`src/rtl/inst_loader_if.sv`:
```
// Stream-in and instruction-memory write bundle for the program loader.
// master = loader side, slave = byte source / memory / core side.
interface inst_loader_if #(
    parameter int ADDR_WIDTH = 5,
    parameter int WORD_WIDTH = 32
);
    logic                  in_valid;
    logic [7:0]            in_data;
    logic                  in_ready;
    logic                  mem_write_enable;
    logic [ADDR_WIDTH-1:0] mem_write_addr;
    logic [WORD_WIDTH-1:0] mem_write_data;
    logic                  core_hold;
    logic                  done;
    logic                  error;

    modport master (
        input  in_valid,
        input  in_data,
        output in_ready,
        output mem_write_enable,
        output mem_write_addr,
        output mem_write_data,
        output core_hold,
        output done,
        output error
    );

    modport slave (
        output in_valid,
        output in_data,
        input  in_ready,
        input  mem_write_enable,
        input  mem_write_addr,
        input  mem_write_data,
        input  core_hold,
        input  done,
        input  error
    );
endinterface

```
`src/rtl/inst_loader.sv`:
```
// Serial program loader: header byte N, then 4*N little-endian payload bytes,
// one instruction-memory write per word; holds the core until the load completes.
module inst_loader #(
    parameter int ADDR_WIDTH = 5,
    parameter int WORD_WIDTH = 32
) (
    input  logic                 clk,
    input  logic                 rst,
    inst_loader_if.master        bus
);
    localparam int CW        = ADDR_WIDTH + 1;
    localparam int MAX_WORDS = 1 << ADDR_WIDTH;

    typedef enum logic [2:0] {
        S_HEADER,
        S_LOAD,
        S_WRITE,
        S_DONE,
        S_ERROR
    } state_t;

    state_t                state_q;
    logic [CW-1:0]         count_q;
    logic [CW-1:0]         word_idx_q;
    logic [1:0]            byte_idx_q;
    logic [23:0]           asm_q;
    logic                  in_ready_q;
    logic                  mem_we_q;
    logic [ADDR_WIDTH-1:0] mem_addr_q;
    logic [WORD_WIDTH-1:0] mem_data_q;
    logic                  core_hold_q;
    logic                  done_q;
    logic                  error_q;

    logic                  accept;
    logic                  header_ok;
    logic [CW-1:0]         word_idx_inc;

    assign accept       = bus.in_valid & in_ready_q;
    assign header_ok    = (bus.in_data != 8'd0) && (32'(bus.in_data) <= MAX_WORDS);
    assign word_idx_inc = word_idx_q + CW'(1);

    always_ff @(posedge clk or posedge rst) begin
        if (rst) begin
            state_q     <= S_HEADER;
            count_q     <= '0;
            word_idx_q  <= '0;
            byte_idx_q  <= '0;
            asm_q       <= '0;
            in_ready_q  <= 1'b1;
            mem_we_q    <= 1'b0;
            mem_addr_q  <= '0;
            mem_data_q  <= '0;
            core_hold_q <= 1'b1;
            done_q      <= 1'b0;
            error_q     <= 1'b0;
        end else begin
            case (state_q)
                S_HEADER: begin
                    if (accept) begin
                        if (header_ok) begin
                            count_q    <= CW'(bus.in_data);
                            word_idx_q <= '0;
                            byte_idx_q <= '0;
                            state_q    <= S_LOAD;
                        end else begin
                            in_ready_q <= 1'b0;
                            error_q    <= 1'b1;
                            state_q    <= S_ERROR;
                        end
                    end
                end
                S_LOAD: begin
                    if (accept) begin
                        byte_idx_q <= byte_idx_q + 2'd1;
                        case (byte_idx_q)
                            2'd0: asm_q[7:0]   <= bus.in_data;
                            2'd1: asm_q[15:8]  <= bus.in_data;
                            2'd2: asm_q[23:16] <= bus.in_data;
                            default: begin
                                // Lane 3 goes straight into the write data register.
                                mem_data_q <= WORD_WIDTH'({bus.in_data, asm_q});
                                mem_addr_q <= word_idx_q[ADDR_WIDTH-1:0];
                                mem_we_q   <= 1'b1;
                                in_ready_q <= 1'b0;
                                state_q    <= S_WRITE;
                            end
                        endcase
                    end
                end
                S_WRITE: begin
                    mem_we_q   <= 1'b0;
                    word_idx_q <= word_idx_inc;
                    if (word_idx_inc == count_q) begin
                        core_hold_q <= 1'b0;
                        done_q      <= 1'b1;
                        state_q     <= S_DONE;
                    end else begin
                        byte_idx_q <= '0;
                        in_ready_q <= 1'b1;
                        state_q    <= S_LOAD;
                    end
                end
                S_DONE: begin
                    in_ready_q <= 1'b0;
                end
                S_ERROR: begin
                    in_ready_q <= 1'b0;
                    error_q    <= 1'b1;
                end
                default: begin
                    state_q <= S_HEADER;
                end
            endcase
        end
    end

    assign bus.in_ready         = in_ready_q;
    assign bus.mem_write_enable = mem_we_q;
    assign bus.mem_write_addr   = mem_addr_q;
    assign bus.mem_write_data   = mem_data_q;
    assign bus.core_hold        = core_hold_q;
    assign bus.done             = done_q;
    assign bus.error            = error_q;
endmodule

```
`src/flat_wrapper.sv`:
```
// flat-port wrapper written by rule: the top's interface ports become plain ports
module inst_loader_flat 
#(
    parameter int ADDR_WIDTH = 5,
    parameter int WORD_WIDTH = 32
)
  (clk, rst, bus_in_valid, bus_in_data, bus_in_ready, bus_mem_write_enable, bus_mem_write_addr, bus_mem_write_data, bus_core_hold, bus_done, bus_error);
  inst_loader_if #(.ADDR_WIDTH(ADDR_WIDTH), .WORD_WIDTH(WORD_WIDTH)) bus_i ();
  input  logic clk;
  input  logic rst;
  input wire logic [$bits(bus_i.in_valid)-1:0] bus_in_valid;
  input wire logic [$bits(bus_i.in_data)-1:0] bus_in_data;
  output wire logic [$bits(bus_i.in_ready)-1:0] bus_in_ready;
  output wire logic [$bits(bus_i.mem_write_enable)-1:0] bus_mem_write_enable;
  output wire logic [$bits(bus_i.mem_write_addr)-1:0] bus_mem_write_addr;
  output wire logic [$bits(bus_i.mem_write_data)-1:0] bus_mem_write_data;
  output wire logic [$bits(bus_i.core_hold)-1:0] bus_core_hold;
  output wire logic [$bits(bus_i.done)-1:0] bus_done;
  output wire logic [$bits(bus_i.error)-1:0] bus_error;
  assign bus_i.in_valid = bus_in_valid;
  assign bus_i.in_data = bus_in_data;
  assign bus_in_ready = bus_i.in_ready;
  assign bus_mem_write_enable = bus_i.mem_write_enable;
  assign bus_mem_write_addr = bus_i.mem_write_addr;
  assign bus_mem_write_data = bus_i.mem_write_data;
  assign bus_core_hold = bus_i.core_hold;
  assign bus_done = bus_i.done;
  assign bus_error = bus_i.error;
  inst_loader #(.ADDR_WIDTH(ADDR_WIDTH), .WORD_WIDTH(WORD_WIDTH)) u_core (.clk(clk), .rst(rst), .bus(bus_i));
endmodule
```
`config.mk`:
```
export PLATFORM = ihp-sg13g2
export DESIGN_NAME = inst_loader_flat
export DESIGN_NICKNAME = d
export VERILOG_FILES = /design/src/rtl/inst_loader_if.sv /design/src/rtl/inst_loader.sv /design/src/flat_wrapper.sv
export SDC_FILE = /design/constraint.sdc
export NUM_CORES = 1
export LEC_CHECK = 0
export BUFFER_PORTS_ARGS = -buffer_cell sg13g2_buf_2
export CORE_MARGIN = 20
export CORE_UTILIZATION = 50
export CTS_BUF_LIST = sg13g2_buf_8
export DETAILED_ROUTE_END_ITERATION = 16
export PLACE_DENSITY = 0.73
export SLEW_MARGIN = 20
export SYNTH_ARGS = -nofsm -noshare
export SYNTH_HDL_FRONTEND = slang
export SYNTH_SLANG_ARGS = --single-unit
export TNS_END_PERCENT = 20
```
`constraint.sdc`:
```
create_clock -name clk -period 2.84 [get_ports clk]
set_input_delay 0.142 -clock clk [delete_from_list [all_inputs] [get_ports clk]]
set_output_delay 0.142 -clock clk [all_outputs]
set_load 0.005 [all_outputs]
```
======== Word-level counts from Yosys, hierarchy flattened ========
Cells that the tools add are included.
W data, S select, Z words.
operators by class
  $add $sub $neg .......................... 2
  $lt $le $gt $ge ......................... 1
  equal/unequal tests ..................... 13
  multiplexer cells ....................... 26
  bitwise logic cells ..................... 3
  reduce and logical (&&, ||, !) cells .... 23
operators with widths
  kind                   count
  $reduce_and A3 Y1      8
  $mux W3                4
  $mux W6                2
  $pmux W3 S4            1
  $pmux W6 S2            1
  $mux W2                5
  $mux W1                9
  $le A8 B6 Y1 const B   1
  $reduce_bool A8 Y1     1
  $add A6 B1 Y6 const B  1
  $eq A3 B2 Y1 const B   2
  $eq A6 B6 Y1           1
  $ne A2 B1 Y1 const B   3
  $ne A2 B2 Y1 const B   3
  $pmux W2 S3            1
  $reduce_and A6 Y1      1
  $reduce_bool A2 Y1     3
  $reduce_and A5 Y1      1
  $pmux W1 S2            2
  $pmux W1 S4            1
  $reduce_and A4 Y1      1
  $reduce_bool A4 Y1     1
  $eq A3 B1 Y1 const B   1
  $eq A3 B3 Y1 const B   1
  other kinds (12)       13
storage, ports and cells
  bits in registers ....................... 83
  input bits .............................. 11
  output and inout port bits .............. 42
  word-level logic and storage cells ...... 82

======== Longest topological paths before layout ========
Gate-level depths: netlist of the first run.
  word-level depth ........................ 5
  gate-level depth with buffers ........... 7

======== Worst setup path before layout of the first run ========
OpenSTA, ideal clock, no wires.
  path type ............................... register to register
  start point ............................. register u_core.word_idx_q[2]
  end point ............................... register u_core.in_ready_q (netlist: u_core.bus.in_ready)
  setup time .............................. 0.141 ns
  data arrival time ....................... 1.123 ns
  data required time ...................... 2.699 ns
  path slack .............................. 1.576 ns
  stages on the path, launching flop included .. 6
  path buffers ............................ 0
  cells stage by stage .................... dfrbpq_1 nand4_1 or2_2 xnor2_1 nand4_1 a221oi_1
on the way
  longest elaborated chain between the ends .. 4
ends and longest elaborated chain
  element                      RTL line            source
  start: declaration           inst_loader.sv:24   logic [CW-1:0] word_idx_q;
  start signal: assignment     inst_loader.sv:93   word_idx_q <= word_idx_inc;
  $add A6 B1 Y6                inst_loader.sv:41   assign word_idx_inc = word_idx_q + CW'(1);
  $eq A6 B6 Y1                 inst_loader.sv:94   if (word_idx_inc == count_q) begin
  $ne A2 B2 Y1 (no line)       n/a
  $reduce_and A6 Y1 (no line)  n/a
  end signal: assignment       inst_loader.sv:50   in_ready_q <= 1'b1;
  end signal: assignment       inst_loader.sv:100  in_ready_q <= 1'b1;
  end signal: assignment       inst_loader.sv:105  in_ready_q <= 1'b0;
  end: declaration             inst_loader.sv:27   logic in_ready_q;
No other way between the ends.
A chain may end at the register's enable or synchronous reset.

======== Worst setup path in the final report of the first run ========
  start point ............................. register u_core.state_q[2]
  end point ............................... register u_core.asm_q[10]
on the way
  longest elaborated chain between the ends .. 2
ends and longest elaborated chain
  element                      RTL line           source
  start: declaration           inst_loader.sv:22  state_t state_q;
  start signal: assignment     inst_loader.sv:45  state_q <= S_HEADER;
  start signal: assignment     inst_loader.sv:65  state_q <= S_LOAD;
  start signal: assignment     inst_loader.sv:69  state_q <= S_ERROR;
  $eq A3 B1 Y1                 inst_loader.sv:58  case (state_q)
  $reduce_and A3 Y1 (no line)  n/a
  end signal: assignment       inst_loader.sv:78  2'd1: asm_q[15:8] <= bus.in_data;
  end: declaration             inst_loader.sv:26  logic [23:0] asm_q;
No other way between the ends.

==> flow_metrics.py, run 1 <==
metrics = {
    "power": {
        "p_leak_nw": 361,
        "finalPower_mw": 2.38,
        "power.density_nw_per_um2": 319,
        "peakVddDrop_mv": 3.22,
    },
    "sta": {
        "relSlewSlack_pct": 65.1,
        "fin_crit_sh_pct": 60.3,
        "rsz0062_at_grt": "no",
        "final_max_slew_viol_count": 0,
        "hold_viol": 0,
        "timing.setup.tns_ns": 0,
        "layout_min_cycle_time_ns": 1.71,
        "drv_fanout": 1,
        "fmax_mhz": 583,
        "tightest_slew_ns": 0.874,
        "clock_skew_ns": 0.00426,
        "setup_viol": 0,
    },
    "critical_path": {
        "reg2reg_from": "u_core.state_q[2]",
        "setup.worst_path.start_class": "register",
        "criticalPathCategory": "register to register",
        "endpoint_kind": "register",
        "worstPathMaxFanout": 8,
        "reg2reg_slack_ns": 1.13,
        "required_ns": 2.95,
        "worstReg2RegEnd": "u_core.asm_q[10]",
        "worstPathArrival_ns": 1.82,
        "r2r_cells": 4,
    },
    "finish": {
        "layout_common_cells": "dfrbpq_1, mux2_1, buf_2",
        "layout-drive-gt1-share_pct": 20.8,
        "final_nets": 366,
        "antenna_cells": 0,
        "areaGrowthSynthToFinish_pct": 15.7,
        "mostFrequentLayoutCell": "dfrbpq_1",
    },
    "grt": {
        "antenna_found_initial": 0,
        "grt_overflow": 0,
        "grt_pass1_wl_um": 16500,
        "grt_util_all_layers_pct": 6.27,
        "grt_pass1_vias": 2493,
        "grt_max_degree": 17,
    },
    "route": {
        "wl_metal4_um": 183,
        "wl_um": 10400,
        "drt_iter0_drc": 71,
        "first_pass_iters": 4,
        "wl_per_cell_um": 28.5,
        "wl_metal3_um": 4820,
        "wl_metal2_um": 5420,
        "vias": 2255,
        "vias_per_cell": 6.16,
        "antenna_left": 0,
        "drcViolationCount": 0,
    },
    "floorplanning": {
        "start_util_pct": 52.0,
        "num_rows": 29,
        "fp.dieW_um": 154,
        "fp.dieH_um": 154,
        "coreArea_um2": 12400,
        "dieArea_um2": 23600,
        "tap_cells": 0,
        "num_io_pins": 53,
    },
    "status": {
        "violations": "fanout limit",
        "status": "finished, violations left",
    },
    "yosys": {
        "ys_seq_area_share_pct": 63.0,
        "ys.flop_type": "dfrbpq_1",
        "synth_area_um2": 6460,
        "yosysWarnings": 1,
        "netlist_instances": 273,
        "syn-num-nets": 284,
        "ys_ff_latch": 83,
        "ys_types": 30,
        "avgSynthCellArea_um2": 23.6,
    },
    "placed_design": {
        "gp_congestion": 0.488,
        "hpwl_um": 7830,
        "io_buffers": 52,
    },
    "clocking": {
        "clkLatencyLatePin_ns": 0.23,
        "cts_buffers": 17,
        "ctsHoldBuffers": 0,
        "postCtsSetupBuffers": 0,
        "cts_max_path_buffers": 2,
        "clock-root-buffer": "buf_8",
        "cts.sinks": 83,
        "cts-htree-levels": 4,
        "cts_tree": "built",
        "clkTransAtPathRegs_ns": 0.03,
        "cts_resized": 0,
    },
    "min_path": {
        "holdPathStages": 2,
        "min_to": "u_core.asm_q[2]",
        "hold_start": "bus_in_data[2]",
        "holdCritPathClass": "input port to register",
    },
    "job": {
        "maxCapViolCount": 0,
    },
}
## worst max-delay path by stage
stage          cells past startpoint               end              start  slack [ns]
3_5_place_dp                       4  u_core.asm_q[10]  u_core.state_q[2]        1.13
6_report                           4  u_core.asm_q[10]  u_core.state_q[2]        1.13
4_1_cts                            4  u_core.asm_q[10]  u_core.state_q[2]        1.06
2_1_floorplan                      1   u_core.asm_q[0]                rst        1.05
3_3_place_gp                       4  u_core.asm_q[11]  u_core.state_q[2]        1.13
5_1_grt                            4  u_core.asm_q[11]  u_core.state_q[2]        1.03
## flip-flops by register name, summed over array words and instances, names as in the netlist
register	cells
u_core.bus.mem_write_data	32
u_core.asm_q	24
u_core.count_q	6
u_core.word_idx_q	6
u_core.bus.mem_write_addr	5
u_core.state_q	3
u_core.byte_idx_q	2
u_core.bus.core_hold	1
u_core.bus.done	1
u_core.bus.error	1
u_core.bus.in_ready	1
u_core.bus.mem_write_enable	1
## stage by stage
stage	instances	utilization (%)	area [µm²]	setup WS (ns)	hold slack, ns
2_1_floorplan	273	-	6460	1.05	0.269
3_3_place_gp	336	56.3	6990	1.13	0.272
3_5_place_dp	336	56.3	6990	1.13	0.275
4_1_cts	366	60.1	7470	1.06	0.167
5_1_grt	366	60.1	7470	1.03	0.153
6_report	366	60.1	7470	1.13	0.171
## final cells by class
type | instances | area, µm²
Fill cell | 592 | 4950
Sequential cell | 83 | 4070
Multi-Input combinational cell | 166 | 2230
Timing Repair Buffer | 72 | 621
Clock buffer | 17 | 401
Inverter | 15 | 81.6
Clock inverter | 13 | 70.8
## Yosys cell counts, types with 5 or more instances
| cell type | number | share of area [%] |
|---|---|---|
| nand2_1 | 7 | 0.79 |
| inv_1 | 15 | 1.3 |
| o21ai_1 | 10 | 1.4 |
| nor2b_1 | 6 | 0.84 |
| dfrbpq_1 | 83 | 63 |
| buf_2 | 5 | 0.70 |
| xnor2_1 | 6 | 1.3 |
| nor2_1 | 12 | 1.3 |
| nor3_1 | 6 | 0.84 |
| or2_1 | 5 | 0.70 |
| nand3_1 | 5 | 0.70 |
| nand2b_1 | 7 | 0.98 |
| mux2_1 | 70 | 20 |
## cell families after synthesis
| group | count (synthesis) | synth area share, % |
|---|---|---|
| flip-flops | 83 | 63.0 |
| buffers and inverters | 24 | 2.53 |
| XOR/XNOR | 7 | 1.57 |
| multiplexers | 71 | 20.0 |
| AND/OR/NAND/NOR | 65 | 9.13 |
| AO/OA/AOI/OAI | 23 | 3.79 |
## per-layer routing
| layer | part of all wire [%] | GRT usage, % | up-vias |
|---|---|---|---|
| Metal1 | - | - | 1197 |
| Metal2 | 52 | 15.0 | 1016 |
| Metal3 | 46 | 10.5 | 40 |
| Metal4 | 1.8 | 0 | 2 |
| Metal5 | 0.067 | 0 | - |
## where the power goes
group	switching, mW	internal, mW	total (mW)
combinational	0.0297	0.0190	0.0488
clock	0.297	0.449	0.746
sequential	0.00700	1.58	1.59
total	0.333	2.05	2.38
## critical path, stage by stage (launching register included)
cell      delay, ns
dfrbpq_1       0.23
nand2b_1       0.16
nor4_1         0.73
buf_1          0.29
mux2_1         0.19
Note: power is estimated with default switching activity, not from simulation.
==> run 2: changes to the inputs <==
--- a/config.mk
+++ b/config.mk
@@ -10,7 +10,7 @@
 export CORE_UTILIZATION = 50
 export CTS_BUF_LIST = sg13g2_buf_8
 export DETAILED_ROUTE_END_ITERATION = 16
-export PLACE_DENSITY = 0.73
+export PLACE_DENSITY = 0.76
 export SLEW_MARGIN = 20
 export SYNTH_ARGS = -nofsm -noshare
 export SYNTH_HDL_FRONTEND = slang
==> constraint.sdc (replaced) <==
create_clock -name clk -period 1.4 [get_ports clk]
set_input_delay 0.07 -clock clk [delete_from_list [all_inputs] [get_ports clk]]
set_output_delay 0.07 -clock clk [all_outputs]
set_load 0.005 [all_outputs]
==> run 2 against run 1 <==
The run still ends with fanout limit unresolved; clock-buffer cell count unchanged; hold slack got worse by 0.084 ns; flip-flop and latch count unchanged; maximum frequency grew 35%; sequential power rose by 100%; total power increased by 100%; global-route usage shrank 0.13 points; first-iteration DRC count increased by 35%; combinational power grew 110%; routed wire length is 0.62% lower; critical path depth increased by 2; cell count increased by 5.5%; critical endpoint is now u_core.byte_idx_q[0]; highest routed layer is now Metal4.
==> flow_metrics.py, run 2 (synthesized netlist as in run 1, its figures left out) <==
metrics = {
    "finish": {
        "fin_area_um2": 7640,
        "final_nets": 386,
        "largest_reg_flops": 32,
        "antenna_cells": 0,
        "layout-drive-gt1-share_pct": 21.5,
        "fillCellCount": 610,
        "areaGrowthSynthToFinish_pct": 18.3,
        "final_cells": 386,
        "utilization_pct": 61.5,
        "mostFrequentLayoutCell": "dfrbpq_1",
        "layout_common_cells": "dfrbpq_1, mux2_1, buf_2",
    },
    "sta": {
        "hold_viol": 0,
        "drv_fanout": 1,
        "timing.setup.tns_ns": 0,
        "fmax_mhz": 787,
        "fin_crit_sh_pct": 90.8,
        "tightest_slew_ns": 0.364,
        "hold_ws_ns": 0.0862,
        "layout_min_cycle_time_ns": 1.27,
        "relSlewSlack_pct": 85.5,
        "setup_ws_ns": 0.129,
        "setup_viol": 0,
        "rsz0062_at_grt": "no",
        "clock_skew_ns": 0.00478,
        "final_max_slew_viol_count": 0,
    },
    "critical_path": {
        "path_buf_inv": 1,
        "cp_cell_sequence": "xnor2_1 -> mux2_1 -> o21ai_1 -> nand4_1 -> buf_1 -> a21oi_1",
        "reg2reg_from": "u_core.word_idx_q[3]",
        "worstReg2RegEnd": "u_core.byte_idx_q[0]",
        "reg2reg_slack_ns": 0.13,
        "cpMaxStageDelayCell": "dfrbpq_1",
        "setup.worst_path.start_class": "register",
        "r2r_cells": 6,
        "crit_start": "u_core.word_idx_q[3]",
        "worst_path_largest_cell_delay_ns": 0.22,
        "crit_end": "u_core.byte_idx_q[0]",
        "criticalPathCategory": "register to register",
        "cp_top_family": "flip-flops",
        "critical_path_depth": 6,
        "required_ns": 1.50,
        "endpoint_kind": "register",
        "worstPathMaxFanout": 4,
        "worstPathArrival_ns": 1.37,
    },
    "placed_design": {
        "placed_area_um2": 7170,
        "hpwl_um": 7810,
        "io_buffers": 52,
        "dp_slack_ns": 0.152,
        "gp_congestion": 0.488,
        "place_inst": 356,
    },
    "route": {
        "antenna_left": 0,
        "drt_iter0_drc": 96,
        "drcViolationCount": 0,
        "first_pass_iters": 4,
        "wl_per_cell_um": 26.9,
        "vias": 2281,
        "wl_um": 10400,
        "vias_per_cell": 5.91,
    },
    "job": {
        "maxCapViolCount": 0,
    },
    "clocking": {
        "postCtsSetupBuffers": 0,
        "ctsHoldBuffers": 0,
        "cts_buffers": 17,
        "cts-htree-levels": 4,
        "clkLatencyLatePin_ns": 0.23,
        "cts.sinks": 83,
        "cts_tree": "built",
        "cts_max_path_buffers": 2,
        "cts_resized": 0,
        "clkTransAtPathRegs_ns": 0.03,
        "clock-root-buffer": "buf_8",
    },
    "min_path": {
        "hold_start": "bus_in_data[2]",
        "holdCritPathClass": "input port to register",
    },
    "grt": {
        "grt_pass1_wl_um": 16100,
        "antenna_found_initial": 0,
        "grt_max_degree": 17,
        "grt_overflow": 0,
        "grt_util_all_layers_pct": 6.14,
        "gr-usage-metal3_pct": 10.1,
        "grt_pass1_vias": 2468,
        "grt_use_metal2_pct": 15.0,
        "grt.metal4_usage_pct": 0,
        "top_usage_layer": "Metal2",
    },
    "floorplanning": {
        "coreArea_um2": 12400,
        "tap_cells": 0,
        "num_rows": 29,
        "fp.dieH_um": 154,
        "fp.dieW_um": 154,
        "num_io_pins": 53,
        "start_util_pct": 52.0,
        "dieArea_um2": 23600,
    },
    "status": {
        "status": "finished, violations left",
        "violations": "fanout limit",
    },
    "power": {
        "finalPower_mw": 4.85,
        "p_leak_nw": 348,
        "peakVddDrop_mv": 5.91,
        "power.density_nw_per_um2": 635,
    },
}
## run 2: changes by cell type in the layout (fill, tap and decap cells not counted)
cell / change
buf_1: +14
buf_2: +5
buf_8: +1
inv_1: -1
inv_2: +1
## run 2: how the worst min path moves through the flow
stage | to | slack [ns] | cells after the start
after detailed placement | u_core.bus.done | 0.28 | 1
after global placement | u_core.bus.core_hold | 0.28 | 2
after global routing | u_core.count_q[2] | 0.07 | 2
after floorplan | u_core.asm_q[0] | 0.20 | 1
after CTS | u_core.asm_q[10] | 0.08 | 2
final | u_core.asm_q[10] | 0.09 | 2
## run 2: power by group
part | internal [mW] | switching (mW)
sequential | 3.21 | 0.0137
combinational | 0.0423 | 0.0604
clock | 0.911 | 0.614
## run 2: routing by layer
layer | wire [µm] | part of all wire, %
Metal4 | 117 | 1.1
Metal3 | 4770 | 46
Metal2 | 5480 | 53
Metal5 | 0 | 0
## run 2: final cells by class
cell class	count	area (µm²)	share of cell area (%)
inverters	15	83.5	1.09
clock buffers	17	401	5.25
repair buffers	92	791	10.4
multi-input cells	166	2230	29.1
flip-flops and latches	83	4070	53.2
clock inverters	13	70.8	0.926
==> run 3: changes to the inputs <==
--- a/config.mk
+++ b/config.mk
@@ -10,7 +10,7 @@
 export CORE_UTILIZATION = 50
 export CTS_BUF_LIST = sg13g2_buf_8
 export DETAILED_ROUTE_END_ITERATION = 16
-export PLACE_DENSITY = 0.76
+export PLACE_DENSITY = 0.75
 export SLEW_MARGIN = 20
 export SYNTH_ARGS = -nofsm -noshare
 export SYNTH_HDL_FRONTEND = slang
==> run 3 against run 2 <==
The flow still finishes with violations (fanout limit); worst setup slack improved by 0.0064 ns; utilization decreased by 0.25 points; sequential power about the same; cell count decreased by 1.3%; largest cell class unchanged; critical path depth decreased by 1; highest routed layer unchanged; final area decreased by 0.40%; clock power about the same.
==> flow_metrics.py, run 3 (synthesized netlist as in run 1, its figures left out) <==
metrics = {
    "route": {
        "wl_metal2_um": 5960,
        "vias_per_cell": 5.97,
        "wl_um": 10900,
        "vias": 2274,
        "antenna_left": 0,
        "wl_metal3_um": 4820,
        "first_pass_iters": 4,
        "drt_iter0_drc": 86,
        "wl_per_cell_um": 28.5,
        "wl_metal4_um": 76,
        "drcViolationCount": 0,
    },
    "clocking": {
        "clkTransAtPathRegs_ns": 0.03,
        "clock-root-buffer": "buf_8",
        "cts-htree-levels": 4,
        "clkLatencyLatePin_ns": 0.23,
        "cts_resized": 0,
        "cts_buffers": 17,
        "cts.sinks": 83,
        "postCtsSetupBuffers": 0,
        "cts_tree": "built",
        "cts_max_path_buffers": 2,
        "ctsHoldBuffers": 0,
    },
    "sta": {
        "setup_ws_ns": 0.135,
        "fmax_mhz": 791,
        "timing.setup.tns_ns": 0,
        "hold_viol": 0,
        "clock_skew_ns": 0.00783,
        "rsz0062_at_grt": "no",
        "fin_crit_sh_pct": 90.3,
        "layout_min_cycle_time_ns": 1.26,
        "final_max_slew_viol_count": 0,
        "tightest_slew_ns": 0.286,
        "relSlewSlack_pct": 88.6,
        "drv_fanout": 1,
        "setup_viol": 0,
    },
    "status": {
        "violations": "fanout limit",
        "status": "finished, violations left",
    },
    "power": {
        "p_leak_nw": 352,
        "peakVddDrop_mv": 7.42,
        "power.density_nw_per_um2": 637,
    },
    "floorplanning": {
        "fp.dieH_um": 154,
        "start_util_pct": 52.0,
        "dieArea_um2": 23600,
        "num_io_pins": 53,
        "coreArea_um2": 12400,
        "num_rows": 29,
        "fp.dieW_um": 154,
        "tap_cells": 0,
    },
    "grt": {
        "grt_pass1_vias": 2487,
        "top_usage_layer": "Metal2",
        "grt_max_degree": 17,
        "grt_pass1_wl_um": 16900,
        "grt.metal4_usage_pct": 0,
        "grt_use_metal2_pct": 16.1,
        "grt_util_all_layers_pct": 6.39,
        "grt_overflow": 0,
        "antenna_found_initial": 0,
        "gr-usage-metal3_pct": 10.2,
    },
    "placed_design": {
        "placed_area_um2": 7140,
        "io_buffers": 52,
        "gp_congestion": 0.490,
        "dp_slack_ns": 0.144,
        "hpwl_um": 8200,
    },
    "finish": {
        "regArea_um2": 4070,
        "layout-drive-gt1-share_pct": 21.8,
        "layout_common_cells": "dfrbpq_1, mux2_1, buf_2",
        "fillCellCount": 605,
        "areaGrowthSynthToFinish_pct": 17.8,
        "fin_area_um2": 7610,
        "antenna_cells": 0,
        "final_nets": 381,
        "largest_reg_flops": 32,
        "multiInputGateArea_um2": 2230,
        "mostFrequentLayoutCell": "dfrbpq_1",
    },
    "critical_path": {
        "r2r_cells": 5,
        "endpoint_kind": "register",
        "worstPathArrival_ns": 1.38,
        "worstReg2RegEnd": "u_core.bus.mem_write_addr[2]",
        "setup.worst_path.start_class": "register",
        "reg2reg_slack_ns": 0.14,
        "reg2reg_from": "u_core.state_q[2]",
        "worstPathMaxFanout": 8,
        "criticalPathCategory": "register to register",
        "required_ns": 1.51,
    },
    "min_path": {
        "holdCritPathClass": "input port to register",
        "min_to": "u_core.asm_q[12]",
        "hold_start": "bus_in_data[4]",
        "holdPathStages": 2,
    },
    "job": {
        "maxCapViolCount": 0,
    },
}
[run 3: area by class of cell]
cell class | count | share of cell area, %
clock inverters | 13 | 0.930
clock buffers | 17 | 5.27
flip-flops and latches | 83 | 53.4
inverters | 15 | 1.10
multi-input cells | 166 | 29.3
repair buffers | 87 | 9.99
[run 3: worst max-delay path, stage by stage, from the launching register on]
cell	delay, ns
dfrbpq_1	0.23
nand2b_1	0.16
nand2b_1	0.13
nor2_1	0.13
buf_1	0.27
mux2_2	0.24
[run 3: stage by stage]
stage	util [%]	std cells	power [mW]	hold slack (ns)
6_report	61.3	381	4.85	0.0848
5_1_grt	61.3	381	4.97	0.0673
3_5_place_dp	57.5	351	3.35	0.280
2_1_floorplan	-	273	3.29	0.199
3_3_place_gp	57.5	351	3.35	0.280
4_1_cts	61.3	381	4.88	0.0823
[run 3: how the worst max path moves through the flow]
stage                    startpoint                            to  slack (ns)  cells past startpoint
6_report          u_core.state_q[2]  u_core.bus.mem_write_addr[2]        0.14                      5
5_1_grt           u_core.state_q[2]  u_core.bus.mem_write_addr[2]        0.03                      5
4_1_cts           u_core.state_q[2]  u_core.bus.mem_write_addr[2]        0.14                      5
3_5_place_dp    u_core.bus.in_ready  u_core.bus.mem_write_addr[2]        0.14                      5
3_3_place_gp    u_core.bus.in_ready  u_core.bus.mem_write_addr[2]        0.16                      5
2_1_floorplan  u_core.word_idx_q[2]           u_core.bus.in_ready        0.14                      5
[run 3: routing by layer]
| layer | up-vias | share of wire [%] |
|---|---|---|
| Metal5 | - | 0 |
| Metal4 | 0 | 0.70 |
| Metal2 | 1035 | 55 |
| Metal3 | 16 | 44 |
| Metal1 | 1223 | - |
[run 3: power breakdown]
group	internal [mW]	switching, mW
clock network	0.911	0.615
logic	0.0410	0.0610
registers	3.21	0.0139
